<file path="src/rtl/ai_policy_engine.sv">
// ai_policy_engine: projects and sorts balls, encodes ball/paddle relations into a Q-table address, returns the ROM action
module ai_policy_engine #(
    parameter int NUM_BALLS       = 5,
    parameter int NUM_PADDLES     = 2,
    parameter int COORD_W         = 11,
    parameter int LOOKAHEAD       = 3,
    parameter int HALF_PAD_HEIGHT = 40,
    parameter int ADDR_W          = 16,
    parameter int MEM_LAT         = 1
) (
    input  logic                           clk,
    input  logic                           rst,
    input  logic                           start,
    input  logic [NUM_BALLS*COORD_W-1:0]   ball_posx,
    input  logic [NUM_BALLS*COORD_W-1:0]   ball_posy,
    input  logic [NUM_BALLS*COORD_W-1:0]   ball_velx,
    input  logic [NUM_BALLS*COORD_W-1:0]   ball_vely,
    input  logic [NUM_PADDLES*COORD_W-1:0] paddle_posy,
    output logic [ADDR_W-1:0]              mem_addr,
    input  logic [1:0]                     mem_rdata,
    output logic [2:0]                     action,
    output logic                           action_valid,
    output logic                           busy
);
    localparam int CW = $clog2(NUM_BALLS * NUM_PADDLES + NUM_BALLS + MEM_LAT + 1);
    localparam int KW = $clog2(NUM_BALLS);
    localparam int PW = NUM_PADDLES > 1 ? $clog2(NUM_PADDLES) : 1;
    localparam int XW = COORD_W + 2;
    typedef enum logic [1:0] {IDLE, SORT, ENCODE, FETCH} state_t;
    state_t state;
    logic signed [COORD_W-1:0] fx [NUM_BALLS];
    logic signed [COORD_W-1:0] fy [NUM_BALLS];
    logic signed [COORD_W-1:0] nfx [NUM_BALLS];
    logic signed [COORD_W-1:0] nfy [NUM_BALLS];
    logic signed [COORD_W-1:0] cfx [NUM_BALLS];
    logic signed [COORD_W-1:0] cfy [NUM_BALLS];
    logic signed [COORD_W-1:0] pad [NUM_PADDLES];
    logic [CW-1:0] cnt;
    logic [KW-1:0] k;
    logic [PW-1:0] p;
    logic [ADDR_W-1:0] acc, acc_next;
    logic [1:0] digit;
    logic signed [XW-1:0] yk, top, bot;
    assign busy = state != IDLE;
    always_comb begin
        for (int i = 0; i < NUM_BALLS; i++) begin
            cfx[i] = ball_posx[i*COORD_W +: COORD_W] + COORD_W'(LOOKAHEAD) * ball_velx[i*COORD_W +: COORD_W];
            cfy[i] = ball_posy[i*COORD_W +: COORD_W] + COORD_W'(LOOKAHEAD) * ball_vely[i*COORD_W +: COORD_W];
        end
    end
    // one odd-even transposition pass; pairs are disjoint so reading the old arrays is safe
    always_comb begin
        nfx = fx;
        nfy = fy;
        for (int i = 0; i < NUM_BALLS - 1; i++) begin
            if (i[0] == cnt[0] && fx[i] > fx[i+1]) begin
                nfx[i]   = fx[i+1];
                nfx[i+1] = fx[i];
                nfy[i]   = fy[i+1];
                nfy[i+1] = fy[i];
            end
        end
    end
    // widened compare so paddle +/- half height cannot wrap
    assign yk       = XW'(fy[k]);
    assign top      = XW'(pad[p]) + XW'(HALF_PAD_HEIGHT);
    assign bot      = XW'(pad[p]) - XW'(HALF_PAD_HEIGHT);
    assign digit    = yk > top ? 2'd1 : yk < bot ? 2'd2 : 2'd0;
    assign acc_next = acc * ADDR_W'(3) + ADDR_W'(digit);
    always_ff @(posedge clk) begin
        if (rst) begin
            state        <= IDLE;
            action       <= 3'd1;
            action_valid <= 1'b0;
            mem_addr     <= '0;
            acc          <= '0;
            cnt          <= '0;
            k            <= '0;
            p            <= '0;
        end else begin
            action_valid <= 1'b0;
            case (state)
                IDLE: if (start) begin
                    for (int i = 0; i < NUM_BALLS; i++) begin
                        fx[i] <= cfx[i] < 0 ? '0 : cfx[i];
                        fy[i] <= cfy[i] < 0 ? -cfy[i] : cfy[i];
                    end
                    for (int j = 0; j < NUM_PADDLES; j++)
                        pad[j] <= paddle_posy[j*COORD_W +: COORD_W];
                    acc   <= '0;
                    cnt   <= '0;
                    state <= SORT;
                end
                SORT: begin
                    fx  <= nfx;
                    fy  <= nfy;
                    cnt <= cnt + 1'b1;
                    if (cnt == CW'(NUM_BALLS - 1)) begin
                        k     <= KW'(NUM_BALLS - 1);
                        p     <= PW'(NUM_PADDLES - 1);
                        state <= ENCODE;
                    end
                end
                ENCODE: begin
                    acc <= acc_next;
                    p   <= p == '0 ? PW'(NUM_PADDLES - 1) : p - 1'b1;
                    if (p == '0) k <= k - 1'b1;
                    if (k == '0 && p == '0) begin
                        mem_addr <= acc_next;
                        cnt      <= '0;
                        state    <= FETCH;
                    end
                end
                FETCH: begin
                    cnt <= cnt + 1'b1;
                    if (cnt == CW'(MEM_LAT - 1)) begin
                        action       <= {1'b0, mem_rdata} + 3'd1;
                        action_valid <= 1'b1;
                        state        <= IDLE;
                    end
                end
                default: state <= IDLE;
            endcase
        end
    end
endmodule
</file>
<file path="config.mk">
export PLATFORM = ihp-sg13g2
export DESIGN_NAME = ai_policy_engine
export DESIGN_NICKNAME = d
export VERILOG_FILES = /design/src/rtl/ai_policy_engine.sv
export SDC_FILE = /design/constraint.sdc
export NUM_CORES = 1
export LEC_CHECK = 0
export ABC_CLOCK_PERIOD_IN_PS = 8530
export BUFFER_PORTS_ARGS = -buffer_cell sg13g2_buf_4
export CAP_MARGIN = 0
export CORE_AREA = 18 18 306 524
export CTS_BUF_LIST = sg13g2_buf_8 sg13g2_buf_16
export CTS_CLUSTER_DIAMETER = 120
export DETAILED_ROUTE_END_ITERATION = 7
export DIE_AREA = 0 0 324 542
export GPL_ROUTABILITY_DRIVEN = 0
export PLACE_DENSITY = 0.49
export SETUP_SLACK_MARGIN = 0.4
export SLEW_MARGIN = 20
export SYNTH_ARGS = -nofsm -noshare
export SYNTH_HDL_FRONTEND = slang
export SYNTH_SLANG_ARGS = --single-unit
</file>
<file path="constraint.sdc">
create_clock -name clk -period 8.53 [get_ports clk]
set_input_delay 2.559 -clock clk [delete_from_list [all_inputs] [get_ports clk]]
set_output_delay 2.559 -clock clk [all_outputs]
set_load 0.01 [all_outputs]
</file>
Yosys cells after proc, flatten, opt, wreduce, memory -nomap -nowiden
Memory sizes are Yosys's and may differ from the RTL's. A register that Yosys moved wholly into a read port is not among the register bits. Cells that the tools add are included.

Add/subtract/negate cells: 22. Multiply operators: 11. Divide/modulo/power cells: 0. Order comparisons: 17. Equal/unequal tests: 14. Shift-type cells: 0. Mux-type cells: 50. Bitwise gates (word level): 5. Reduce and logical (&&, ||, !) cells: 26.

Operator list (number): $pmux 55 s2 (2); $mux 22 (8); $mux 11 (12); $add 11x11->11 (10); $lt 11x1->1 const B (10); $mul 2x11->11 const A (10); $mux 55 (2); $neg 11->11 (5); $gt 11x11->1 (4); $bmux 11 s3 (1); $pmux 16 s2 (1); $reduce_and 4->1 (6); $add 16x2->16 (1); $mul 16x2->16 const B (1); $mux 16 (1); $pmux 5 s3 (1); $ne 2x2->1 const B (7); $add 11x7->12 const B (1); $gt 11x12->1 (1); $lt 11x12->1 (1); $mux 2 (6); $sub 11x7->12 const B (1); $mux 5 (2); $reduce_and 2->1 (5); 23 further kinds (46).

Bits in registers: 157. Bits in latches: 0. RAM bits: 22. Bits in read-only memories: 0. Input bits: 247. Output and inout bits: 21. Logic and storage cells: 164. Memories kept: 1.

Memory list: pad (depth 2, width 11, read ports 1, clocked after memory_dff 1, write ports 2, RTL line 37) `logic signed [COORD_W-1:0] pad [NUM_PADDLES];`.

Depth between registers and ports, before layout
Gate-level depths: netlist of run 1.

Depth in word-level cells: 9. Depth in mapped cells: 25. Gate-level depth less buffers: 17.

Worst setup path after synthesis of run 1
OpenSTA, ideal clock, no wires.

Path kind: input port to flip-flop. Start point: input ball_velx[46]. End point: register fx[2] in the netlist's numbering. Setup time: 0.123 ns. Data arrival time: 5.048 ns. Data required time: 8.407 ns. Path slack: 3.360 ns. Stages: 23. Path buffers: 6. Cell sequence: buf_8 > xor2_1 > and2_1 > a21o_1 > buf_4 > a22oi_1 > buf_4 > a21oi_2 > nor4_2 > or4_1 > buf_2 > and3_2 > o21ai_1 > nor4_1 > o21ai_1 > a221oi_1 > nor3_1 > nor4_2 > or2_1 > buf_2 > xor2_1 > buf_8 > o21ai_1.

Cells in the longest elaborated chain, start to end: 6.

Ends and longest elaborated chain: start: declaration (RTL line 16) `input logic [NUM_BALLS*COORD_W-1:0] ball_velx,`; $mul 2x11->11 * (RTL line 47) `cfx[i] = ball_posx[i*COORD_W +: COORD_W] + COORD_W'(LOOKAHEAD) * ball_velx[i*COORD_W +: COORD_W];`; $add 11x11->11 * (RTL line 47); $lt 11x1->1 (RTL line 85) `fx[i] <= cfx[i] < 0 ? '0 : cfx[i];`; $mux 11 * (RTL line 85); $mux 55 * (RTL line 83) `IDLE: if (start) begin`; $pmux 55 s2 * (RTL line 82) `case (state)`; end signal: indexed assignment (RTL line 85); end signal: assignment (RTL line 95) `fx <= nfx;`; end: declaration (RTL line 31) `logic signed [COORD_W-1:0] fx [NUM_BALLS];`.

Mark *: on every way between the ends. The rest lies on a longest branch, timed or not. The select of a mux whose other input is x is not followed. A chain may end at the register's enable or synchronous reset.

Worst setup path after layout of run 1
Start point: input ball_posy[11]. End point: register fy[34] in the netlist's numbering.

Cells in the longest elaborated chain, start to end: 5. Elaborated cells on any way between the ends: 6. Classes of those cells: add/sub: 2; order compare: 1; mux: 3.

Ends and longest elaborated chain: start: declaration (RTL line 15) `input logic [NUM_BALLS*COORD_W-1:0] ball_posy,`; $add 11x11->11 * (RTL line 48) `cfy[i] = ball_posy[i*COORD_W +: COORD_W] + COORD_W'(LOOKAHEAD) * ball_vely[i*COORD_W +: COORD_W];`; $neg 11->11 or $lt 11x1->1 (tied branches) (RTL line 86) `fy[i] <= cfy[i] < 0 ? -cfy[i] : cfy[i];`; $mux 11 * (RTL line 86); $mux 55 * (RTL line 83); $pmux 55 s2 * (RTL line 82); end signal: indexed assignment (RTL line 86); end signal: assignment (RTL line 96) `fy <= nfy;`; end: declaration (RTL line 32) `logic signed [COORD_W-1:0] fy [NUM_BALLS];`.

Marks and branches as above.

==> summary.txt, run 1 <==
Timing
  – Final hold vios: 0
  – Minimum clock period after layout: 5.63 ns
  – Slew Viols, Final: 0
  – Rel. slew slack: 0.652
  – Fin crit share: 0.660
  – Max-fanout violation count: 1
  – Worst-Margin Slew: 0.874 ns
  – Setup violations, final: 0
  – Fmax: 0.178 GHz
  – RSZ-0062 raised after global routing: false
  – Final Skew: 0.0134 ns
  – Setup TNS: 0 ns

Pwr
  – Internal: 3.05 mW
  – Clk pwr share: 0.255
  – Seq pwr share: 0.372
  – Power per Cell Area: 97.3 nW/um2
  – Peak VDD IR: 0.00359 V
  – P_leak: 6180 nW
  – Net Sw Frac: 0.348
  – Comb power frac: 0.373
  – Sw power: 1.63 mW
  – Power, Total: 4.69 mW

Floorplan
  – Die Y-Extent: 542 um
  – Die X: 324 um
  – I/O pin count: 268
  – Initial core utilization: 0.299
  – Die area: 176,000 um2
  – Tap Cells: 0
  – Site Rows: 133
  – Core Area: 145,000 um2

Hold path
  – Hold Crit Class: reg -> reg

Outcome
  – Violated checks: max-fanout violations
  – Status: finished with violations

Synth
  – Mux share of post-synthesis cell area: 0.0446
  – Largest family of logic cells by synthesized area: simple AND/OR/NAND/NOR gates
  – Area contributors post-synth: dfrbpq_1 20%, xnor2_1 8.9%, o21ai_1 7.0%
  – Netlist Area Pre-Place: 43,200 um2
  – Syn Inst Count: 3,647
  – Mean Syn Cell Area: 11.8 um2
  – Xor and xnor area share after synthesis: 0.123
  – Synth Register Bits: 180
  – Distinct cells, synth: 42
  – Sequential area share after synthesis: 0.204
  – Synth top area share: 0.204
  – Synth Warn #: 1
  – Synth area leader: dfrbpq_1
  – Post-synthesis compound-gate area fraction: 0.224
  – Top_reg_cell synth: dfrbpq_1
  – Fraction of the mapped netlist area in simple logic gates: 0.298

Final layout
  – Final Cell Area: 48,200 um2
  – Sequential Area: 8820 um2
  – Layout area overhead: 11.6%
  – Share of cells above drive strength 1: 0.0931
  – Multi-input logic area: 29,800 um2
  – Filler cell count: 9,982
  – # nets final: 4,136
  – Inserted Diodes: 0
  – Final Core Density: 0.334

Global route
  – Initial antenna violation count: 0
  – Global-route wire length before repair: 167 mm
  – GRT Residual Overflow: 0
  – Number of global-route vias before repair: 23,476
  – Largest net degree at the start of global routing: 17
  – Tot GR Track Use: 0.0810

Detailed routing
  – Vias after detailed routing: 24,470
  – Final wirelength: 112 mm
  – Drt pass-1 iters: 5
  – Drc violations: 0
  – Per-cell routed wire length: 28.7 um
  – Via density: 6.28
  – Post-route antenna net violation count: 0
  – Initial drt markers: 1,656

Clock network
  – Clock latency at the later pin of the worst-skew pair: 0.30 ns
  – Post-CTS Hold Fix Bufs: 0
  – CTS tree: done
  – Clk root buf: buf_16
  – Num CTS Buffers: 49
  – Reg clk slew, reported paths: 0.02 ns
  – Cts repair resizes: 0
  – Clock Path Buffers: 3
  – Num Clock Sinks: 180
  – H-Tree Depth: 5
  – Post CTS Setup Buffer Count: 0

Setup path
  – Number of buffers and inverters on the critical path: 3
  – CP max FO: 8
  – Slowest-stage cell, CP: a221oi_1
  – Critical Path Sink Type: flop
  – Largest stage delay, worst path: 0.36 ns
  – Crit path cell chain: buf_4 -> buf_1 -> o21ai_1 -> a21o_2 -> a22oi_1 -> nand3_1 -> nand4_1 -> o21ai_1 -> nand3_1 -> a221oi_1 -> a21oi_2 -> nor4_2 -> nand3_1 -> a221oi_1 -> nor2b_2 -> a21o_2 -> buf_1 -> nor2_2 -> mux2_1 -> nor4_2
  – WS Path Type: in -> reg
  – Critical Path RT: 8.69 ns
  – Startpoint Class: input pin
  – Critical path's top delay family: compound AO/OA/AOI/OAI gates
  – Worst path most repeated cell: nand3_1
  – Crit path arrival time: 5.80 ns
  – Setup slack, reg-to-reg: 4.64 ns

Job
  – Max-cap violations: 0

Placed design
  – Post-detail-place hpwl: 94.5 mm
  – Placement Cell Area: 45,900 um2
  – I/O Buffers: 267
[cells by family after synthesis]
group                     Yosys count
xor gates and xnor gates          366
buffers and inverters             587
other                               1
and+or+nand+nor                  1473
muxes                             104
DFF                               180
AOI/OAI and AO/OA                 936
[power groups by stage]
stage / registers [mW] / logic [mW] / clock network (mW)
after global placement: 1.75 / 1.75 / 0
after global routing: 1.77 / 1.96 / 1.25
after floorplan: 1.54 / 1.44 / 0
after detailed placement: 1.75 / 1.75 / 0
final: 1.75 / 1.75 / 1.20
after CTS: 1.74 / 1.76 / 1.21
[registers in the layout, summed over array words and instances (netlist names), named ones only]
signal and count:
fx 55, fy 55, pad 22, acc 16, mem_addr 16, cnt 5, action 3, k 3
state 2, action_valid 1, p 1
[cell usage after synthesis (all sizes together), types with 51 or more instances]
master / n
xor2: 101
buf: 440
nand2b: 108
o21ai: 335
and2: 76
nor2: 344
mux2: 102
or2: 59
a21o: 101
nand3b: 52
inv: 147
nand2: 361
nand4: 51
a221oi: 75
dfrbpq: 180
a22oi: 155
nand3: 150
xnor2: 265
nor2b: 72
a21oi: 270
nor3: 98
[metrics by stage]
stage / setup slack, ns / hold slack, ns / std cells
6_report: 2.90 / 0.291 / 3899
5_1_grt: 2.66 / 0.310 / 3899
4_1_cts: 2.96 / 0.297 / 3899
3_5_place_dp: 2.62 / 0.288 / 3838
3_3_place_gp: 2.63 / 0.283 / 3838
2_1_floorplan: 3.36 / 0.262 / 3826
[path summary, 6_finish.rpt]
path / start / endpoint / cells after the start
hold reg to reg: cnt[4] / cnt[4] / 1
hold / removal: cnt[4] / cnt[4] / 1
setup reg to reg: k[0] / mem_addr[15] / 20
setup / recovery: ball_posy[11] / fy[34] / 20
[worst register-to-register path: stages, from the launching register on]
cell	delay, ns
dfrbpq_1	0.22
buf_1	0.20
buf_1	0.26
nor2b_1	0.17
buf_1	0.19
a221oi_1	0.17
o21ai_1	0.14
a221oi_1	0.14
o21ai_1	0.12
a21o_1	0.16
a221oi_1	0.09
a221oi_1	0.39
a21oi_1	0.12
nor4_2	0.35
a21oi_2	0.14
nand3b_1	0.19
nor2b_1	0.12
a221oi_1	0.29
xnor2_1	0.16
nand2_1	0.09
a21oi_1	0.08
[routing by layer]
| metal | up-vias | GRT usage | wire (um) |
|---|---|---|---|
| Metal1 | 12845 | - | - |
| Metal2 | 10964 | 0.224 | 64900 |
| Metal3 | 659 | 0.107 | 41300 |
| Metal4 | 2 | 0.00604 | 5660 |
| Metal5 | - | 0 | 4 |
[layout make-up]
cell class | instances | share of cell area
Sequential cell | 180 | 0.183
Inverter | 147 | 0.0166
Timing Repair Buffer | 452 | 0.108
Tie cell | 180 | 0.0271
Clock buffer | 49 | 0.0461
Multi-Input combinational cell | 2879 | 0.618
Clock inverter | 12 | 0.00135
[placed cells by master, fill, tap and decap left out, drive strengths merged, types with 108 or more instances in the layout]
cell type | Yosys | layout
xnor2 | 265 | 265
tiehi | 1 | 180
inv | 147 | 159
nand2 | 361 | 361
a21oi | 270 | 270
a22oi | 155 | 155
o21ai | 335 | 335
dfrbpq | 180 | 180
nand2b | 108 | 108
buf | 440 | 501
nor2 | 344 | 344
nand3 | 150 | 150
No activity file was read; power rests on OpenSTA's default activity.
==> inputs of run 2 (changes only) <==
--- a/config.mk
+++ b/config.mk
@@ -5,16 +5,17 @@
 export SDC_FILE = /design/constraint.sdc
 export NUM_CORES = 1
 export LEC_CHECK = 0
-export ABC_CLOCK_PERIOD_IN_PS = 8530
+export ABC_AREA = 1
+export ABC_CLOCK_PERIOD_IN_PS = 4900
 export BUFFER_PORTS_ARGS = -buffer_cell sg13g2_buf_4
 export CAP_MARGIN = 0
-export CORE_AREA = 18 18 306 524
+export CORE_AREA = 18 18 269 459
 export CTS_BUF_LIST = sg13g2_buf_8 sg13g2_buf_16
 export CTS_CLUSTER_DIAMETER = 120
 export DETAILED_ROUTE_END_ITERATION = 7
-export DIE_AREA = 0 0 324 542
+export DIE_AREA = 0 0 287 477
 export GPL_ROUTABILITY_DRIVEN = 0
-export PLACE_DENSITY = 0.49
+export PLACE_DENSITY = 0.52
 export SETUP_SLACK_MARGIN = 0.4
 export SLEW_MARGIN = 20
 export SYNTH_ARGS = -nofsm -noshare
==> constraint.sdc (replaced) <==
create_clock -name clk -period 4.9 [get_ports clk]
set_input_delay 1.47 -clock clk [delete_from_list [all_inputs] [get_ports clk]]
set_output_delay 1.47 -clock clk [all_outputs]
set_load 0.01 [all_outputs]
==> summary.txt, run 2 <==
Clock network
  – Clk root buf: buf_16
  – Post CTS Setup Buffer Count: 0 (unchanged)
  – Reg clk slew, reported paths: 0.02 ns (about the same)
  – Clock latency at the later pin of the worst-skew pair: 0.32 ns (+0.02 ns)
  – Post-CTS Hold Fix Bufs: 0 (unchanged)
  – CTS tree: done
  – Cts repair resizes: 0 (unchanged)
  – Num CTS Buffers: 49 (unchanged)
  – H-Tree Depth: 5 (unchanged)
  – Num Clock Sinks: 180 (unchanged)
  – Clock Path Buffers: 3 (unchanged)

Timing
  – Setup violations, final: 0 (unchanged)
  – Hold WS: 0.288 ns (-0.00244 ns)
  – Setup WS post-layout: 1.18 ns (-1.72 ns)
  – Minimum clock period after layout: 3.72 ns
  – Slew Viols, Final: 0 (unchanged)
  – Final Skew: 0.0286 ns (+0.0153 ns)
  – Fmax: 0.269 GHz
  – Setup TNS: 0 ns (unchanged)
  – Final hold vios: 0 (unchanged)
  – RSZ-0062 raised after global routing: false
  – Rel. slew slack: 0.804 (+0.153)
  – Max-fanout violation count: 1 (unchanged)
  – Fin crit share: 0.759
  – Worst-Margin Slew: 0.491 ns (-0.383 ns)

Floorplan
  – Core Area: 110,000 um2 (-24%)
  – I/O pin count: 268 (unchanged)
  – Die area: 137,000 um2 (-22%)
  – Tap Cells: 0 (unchanged)
  – Site Rows: 116 (-13%)
  – Initial core utilization: 0.297 (-0.00205)
  – Die X: 287 um (-11%)
  – Die Y-Extent: 477 um (-12%)

Detailed routing
  – Drc violations: 0 (unchanged)
  – Post-route antenna net violation count: 0 (unchanged)
  – Vias after detailed routing: 17,104 (-30%)
  – Drt pass-1 iters: 7 (+2)
  – Via density: 5.43 (-13%)
  – Final wirelength: 73.4 mm (-34%)
  – Initial drt markers: 774 (-53%)
  – Per-cell routed wire length: 23.3 um (-19%)

Synth
  – Mean Syn Cell Area: 12.2 um2 (+2.8%)
  – Sequential area share after synthesis: 0.270 (+0.0663)
  – Syn Inst Count: 2,678 (-27%)
  – Netlist Area Pre-Place: 32,600 um2 (-25%)
  – Top_reg_cell synth: dfrbpq_1
  – Distinct cells, synth: 36 (-14%)
  – Most frequent cells after synthesis: 313 x nand2_1, 306 x inv_1, 283 x xor2_1
  – Synth Register Bits: 180 (unchanged)
  – Area contributors post-synth: dfrbpq_1 27%, xor2_1 13%, nand2_1 7.0%
  – Most common cell in the netlist: nand2_1
  – Synth Warn #: 1 (unchanged)
  – Synth top area share: 0.270 (+0.0663)
  – Synth area leader: dfrbpq_1

Global route
  – Metal3 usage: 0.107 (about the same)
  – Metal4 global-route usage: 0.00104 (-0.00499)
  – Initial antenna violation count: 0 (unchanged)
  – Largest net degree at the start of global routing: 17 (unchanged)
  – Global-route wire length before repair: 113 mm (-33%)
  – GRT Residual Overflow: 0 (unchanged)
  – Tot GR Track Use: 0.0698 (-0.0111)
  – Number of global-route vias before repair: 17,339 (-26%)
  – Busiest metal layer after global routing: Metal2
  – Routing usage on Metal2: 0.177 (-0.0466)

Setup path
  – Startpoint Class: input pin
  – Slowest-stage cell, CP: xor2_1
  – WS Path Type: in -> reg
  – CP max FO: 8 (unchanged)
  – Critical Path RT: 5.09 ns (-3.60 ns)
  – Critical Path Sink Type: flop
  – Largest stage delay, worst path: 0.18 ns (-0.18 ns)
  – Crit path arrival time: 3.91 ns (-1.89 ns)

Placed design
  – Pre-CTS setup slack: 0.866 ns (-1.76 ns)
  – Post-detail-place hpwl: 62.9 mm (-33%)
  – Placed Instances: 3,087 (-20%)
  – Placement Cell Area: 37,200 um2 (-19%)
  – I/O Buffers: 267 (unchanged)

Final layout
  – Leading cell types in the layout, fill and taps excluded: 318 x inv_1, 313 x nand2_1, 283 x xor2_1
  – Filler cell count: 7,466 (-25%)
  – Final Core Density: 0.360 (+0.0260)
  – Top Registers: fx x55, fy x55, pad x22
  – Inserted Diodes: 0 (unchanged)
  – Final cell count without fillers: 3,148 (-19%)
  – # nets final: 3,385 (-18%)
  – Sequential Area: 8820 um2 (unchanged)
  – Multi-input logic area: 20,600 um2 (-31%)
  – Layout area overhead: 21.1%
  – Final Cell Area: 39,500 um2 (-18%)
  – Share of cells above drive strength 1: 0.124 (+0.0311)
  – Commonest non-fill, non-tap cell in the layout: inv_1

Pwr
  – Power per Cell Area: 206 nW/um2 (+110%)
  – Peak VDD IR: 0.00618 V (+72%)
  – Power, Total: 8.13 mW (+73%)
  – P_leak: 4560 nW (-26%)

Hold path
  – Hold Crit Class: reg -> reg

Outcome
  – Status: finished with violations
  – Violated checks: max-fanout violations

Job
  – Max-cap violations: 0 (unchanged)
==> run 2: cell count changes in the layout (fill, tap and decap cells not counted), moves of 89 or more <==
| cell | before | now |
|---|---|---|
| nor2_1 | 340 | 240 |
| o21ai_1 | 335 | 216 |
| inv_1 | 158 | 318 |
| xor2_1 | 101 | 283 |
| xnor2_1 | 265 | 137 |
| mux2_1 | 102 | 13 |
==> run 2: worst max-delay path, delay by kind of cell <==
kind | cells | cell delay, ns
AOI/OAI and AO/OA | 7 | 0.69
and+or+nand+nor | 13 | 0.95
buffers and inverters | 5 | 0.50
xor gates and xnor gates | 2 | 0.31
==> run 2: logic make-up after synthesis <==
| logic type | count (synthesis) | synth area share |
|---|---|---|
| and+or+nand+nor | 970 | 0.247 |
| AOI/OAI and AO/OA | 627 | 0.191 |
| buffers and inverters | 467 | 0.0967 |
| xor gates and xnor gates | 420 | 0.187 |
| DFF | 180 | 0.270 |
| muxes | 13 | 0.00723 |
| other | 1 | 0.000223 |
==> run 2: final cells by class <==
| type | count | area share |
|---|---|---|
| Multi-Input combinational cell | 2030 | 0.522 |
| Sequential cell | 180 | 0.223 |
| Timing Repair Buffer | 385 | 0.120 |
| Clock buffer | 49 | 0.0563 |
| Inverter | 312 | 0.0437 |
| Tie cell | 180 | 0.0331 |
| Clock inverter | 12 | 0.00165 |
==> run 2: final timing paths <==
kind                      from        end  slack, ns  depth (start not counted)
setup / recovery  ball_vely[0]     fy[52]       1.18                         27
setup reg to reg          k[0]    acc[15]       1.90                         34
hold reg to reg      pad[0][7]  pad[0][7]       0.29                          2
hold / removal       pad[0][7]  pad[0][7]       0.29                          2
==> run 2: layer usage <==
metal	part of all wire	vias up	routed length, um
Metal1	-	9567	-
Metal2	0.57	7317	41600
Metal3	0.41	214	30200
Metal4	0.022	6	1620
Metal5	0.00018	-	13
==> run 2: power breakdown <==
group | internal (mW) | switching (mW)
registers | 2.66 | 0.260
logic | 1.27 | 1.88
clock network | 1.46 | 0.600
total | 5.38 | 2.74
==> inputs of run 3 (changes only) <==
--- a/config.mk
+++ b/config.mk
@@ -6,7 +6,7 @@
 export NUM_CORES = 1
 export LEC_CHECK = 0
 export ABC_AREA = 1
-export ABC_CLOCK_PERIOD_IN_PS = 4900
+export ABC_CLOCK_PERIOD_IN_PS = 3740
 export BUFFER_PORTS_ARGS = -buffer_cell sg13g2_buf_4
 export CAP_MARGIN = 0
 export CORE_AREA = 18 18 269 459
@@ -15,7 +15,7 @@
 export DETAILED_ROUTE_END_ITERATION = 7
 export DIE_AREA = 0 0 287 477
 export GPL_ROUTABILITY_DRIVEN = 0
-export PLACE_DENSITY = 0.52
+export PLACE_DENSITY = 0.5
 export SETUP_SLACK_MARGIN = 0.4
 export SLEW_MARGIN = 20
 export SYNTH_ARGS = -nofsm -noshare
==> constraint.sdc (replaced) <==
create_clock -name clk -period 3.74 [get_ports clk]
set_input_delay 1.122 -clock clk [delete_from_list [all_inputs] [get_ports clk]]
set_output_delay 1.122 -clock clk [all_outputs]
set_load 0.01 [all_outputs]
==> summary.txt, run 3 (synthesis results as in run 2) <==
Outcome
  – Status: finished with violations
  – Violated checks: max-fanout violations

Detailed routing
  – Post-route antenna net violation count: 0 (unchanged)
  – Drc violations: 0 (unchanged)
  – Final wirelength: 75.2 mm (+2.5%)
  – Per-cell routed wire length: 23.6 um (+1.4%)
  – Via density: 5.54 (+2.0%)
  – Drt pass-1 iters: 5 (-2)
  – Vias after detailed routing: 17,634 (+3.1%)
  – Initial drt markers: 821 (+6.1%)

Pwr
  – Clk pwr share: 0.249 (-0.004)
  – Net Sw Frac: 0.340 (+0.00287)
  – Internal: 7.10 mW (+32%)
  – P_leak: 4550 nW (-0.21%)
  – Seq pwr share: 0.356 (-0.003)
  – Comb power frac: 0.395 (+0.008)
  – Sw power: 3.66 mW (+34%)
  – Power per Cell Area: 270 nW/um2 (+31%)
  – Peak VDD IR: 0.00717 V (+16%)

Floorplan
  – Core Area: 110,000 um2 (unchanged)
  – Site Rows: 116 (unchanged)
  – Die X: 287 um (unchanged)
  – Die Y-Extent: 477 um (unchanged)
  – Initial core utilization: 0.297 (unchanged)
  – Tap Cells: 0 (unchanged)
  – Die area: 137,000 um2 (unchanged)
  – I/O pin count: 268 (unchanged)

Setup path
  – Largest stage delay, worst path: 0.18 ns (about the same)
  – Startpoint Class: input pin
  – Critical path's top delay family: compound AO/OA/AOI/OAI gates
  – CP max FO: 8 (unchanged)
  – Critical Path Sink Type: flop
  – Worst path most repeated cell: a21o_1
  – Crit path arrival time: 3.39 ns (-0.52 ns)
  – WS Path Type: in -> reg
  – Critical Path RT: 3.92 ns (-1.17 ns)
  – Crit path cell chain: buf_4 -> xor2_1 -> xor2_1 -> xnor2_1 -> nor2b_2 -> a21oi_2 -> nor2b_1 -> a21o_1 -> a21o_1 -> a21o_1 -> nor2b_1 -> a21o_1 -> nand2b_1 -> nand2_1 -> nand2b_1 -> nand2_1 -> a21oi_2 -> xnor2_1 -> buf_2 -> nand2_1 -> xor2_1 -> o21ai_1 -> mux2_1
  – Number of buffers and inverters on the critical path: 2 (-3)
  – Slowest-stage cell, CP: xor2_1

Clock network
  – Num CTS Buffers: 49 (unchanged)
  – Clock latency at the later pin of the worst-skew pair: 0.30 ns (-0.02 ns)
  – Clock Path Buffers: 3 (unchanged)
  – H-Tree Depth: 5 (unchanged)
  – Post-CTS Hold Fix Bufs: 0 (unchanged)
  – Clk root buf: buf_16
  – CTS tree: done
  – Reg clk slew, reported paths: 0.02 ns (about the same)
  – Num Clock Sinks: 180 (unchanged)

Timing
  – Setup TNS: 0 ns (unchanged)
  – Minimum clock period after layout: 3.21 ns
  – Fin crit share: 0.858
  – Rel. slew slack: 0.818 (+0.0140)
  – Slew Viols, Final: 0 (unchanged)
  – Setup violations, final: 0 (unchanged)
  – Worst-Margin Slew: 0.456 ns (-0.0351 ns)
  – Fmax: 0.311 GHz
  – RSZ-0062 raised after global routing: true
  – Final hold vios: 0 (unchanged)
  – Final Skew: 0.00615 ns (-0.0225 ns)
  – Max-fanout violation count: 1 (unchanged)

Placed design
  – I/O Buffers: 267 (unchanged)
  – Post-detail-place hpwl: 64.5 mm (+2.5%)

Global route
  – Largest net degree at the start of global routing: 17 (unchanged)
  – Initial antenna violation count: 0 (unchanged)
  – Tot GR Track Use: 0.0705 (+0.000684)
  – Number of global-route vias before repair: 17,660 (+1.9%)
  – GRT Residual Overflow: 0 (unchanged)
  – Global-route wire length before repair: 115 mm (+1.8%)

Final layout
  – Commonest non-fill, non-tap cell in the layout: inv_1
  – Layout area overhead: 22.3%
  – Inserted Diodes: 0 (unchanged)
  – Final Core Density: 0.363 (+0.00349)
  – Filler cell count: 7,379 (-1.2%)
  – Top Registers: fx x55, fy x55, pad x22
  – Share of cells above drive strength 1: 0.133 (+0.00837)
  – # nets final: 3,420 (+1.0%)
  – Leading cell types in the layout, fill and taps excluded: 318 x inv_1, 307 x nand2_1, 283 x xor2_1

Hold path
  – Hold Crit Class: reg -> reg

Job
  – Max-cap violations: 0 (unchanged)
-- run 3: changes by cell type in the layout (fill, tap and decap cells not counted) --
cell,delta
buf_1,+26
a21oi_1,-9
a21oi_2,+9
buf_2,+6
nand2_1,-6
nand2_2,+6
nor2b_1,-4
nor2b_2,+4
buf_4,+3
nor2_1,-3
nor2_2,+3
-- run 3: path summary, 6_finish.rpt --
check | from | endpoint | slack, ns | cells past startpoint
max | ball_vely[12] | fy[41] | 0.53 | 23
min | pad[0][5] | pad[0][5] | 0.29 | 2
max reg2reg | k[1] | acc[14] | 0.70 | 35
min reg2reg | pad[0][5] | pad[0][5] | 0.29 | 2
-- run 3: cell type report --
type	count	area (um2)	area share
Multi-Input combinational cell	2030	20700	0.520
Clock buffer	49	2220	0.0557
Inverter	312	1730	0.0433
Timing Repair Buffer	420	5020	0.126
Tie cell	180	1310	0.0328
Sequential cell	180	8820	0.221
Clock inverter	12	65.3	0.00164
-- run 3: per-stage QoR --
step                worst slack, ns  hold WS, ns  std cells  cell area, um2  power, mW
floorplan                     0.456        0.269       2857           33900       6.82
global placement              0.128        0.281       3089           37200       7.98
detailed placement            0.103        0.287       3089           37200       8.04
CTS                           0.443        0.294       3150           39500       10.8
global route                  0.357        0.315       3183           39900       11.5
finish                        0.529        0.287       3183           39900       10.8
-- run 3: what timing repair did --
action,in CTS,in global routing
endpoints found under the setup margin,0,47
setup buffers,0,33
resized for setup,0,32
hold endpoints to repair,0,0
-- run 3: routing by layer --
layer,vias up,wire [um],track usage
Metal5,-,1,0
Metal4,2,2110,0.00172
Metal3,311,30500,0.105
Metal2,7683,42600,0.182
Metal1,9638,-,-
-- run 3: power groups by stage --
stage | registers (mW) | clock network (mW) | logic (mW)
detailed placement | 3.85 | 0 | 4.19
CTS | 3.84 | 2.72 | 4.21
finish | 3.83 | 2.68 | 4.25
global route | 3.89 | 2.81 | 4.77
floorplan | 3.67 | 0 | 3.15
global placement | 3.85 | 0 | 4.13
-- run 3: tightest hold or removal path: cells and delay by family, from the launching register on --
kind / cells / cell delay (ns)
AOI/OAI and AO/OA: 1 / 0.05
buffers and inverters: 1 / 0.04
DFF: 1 / 0.16
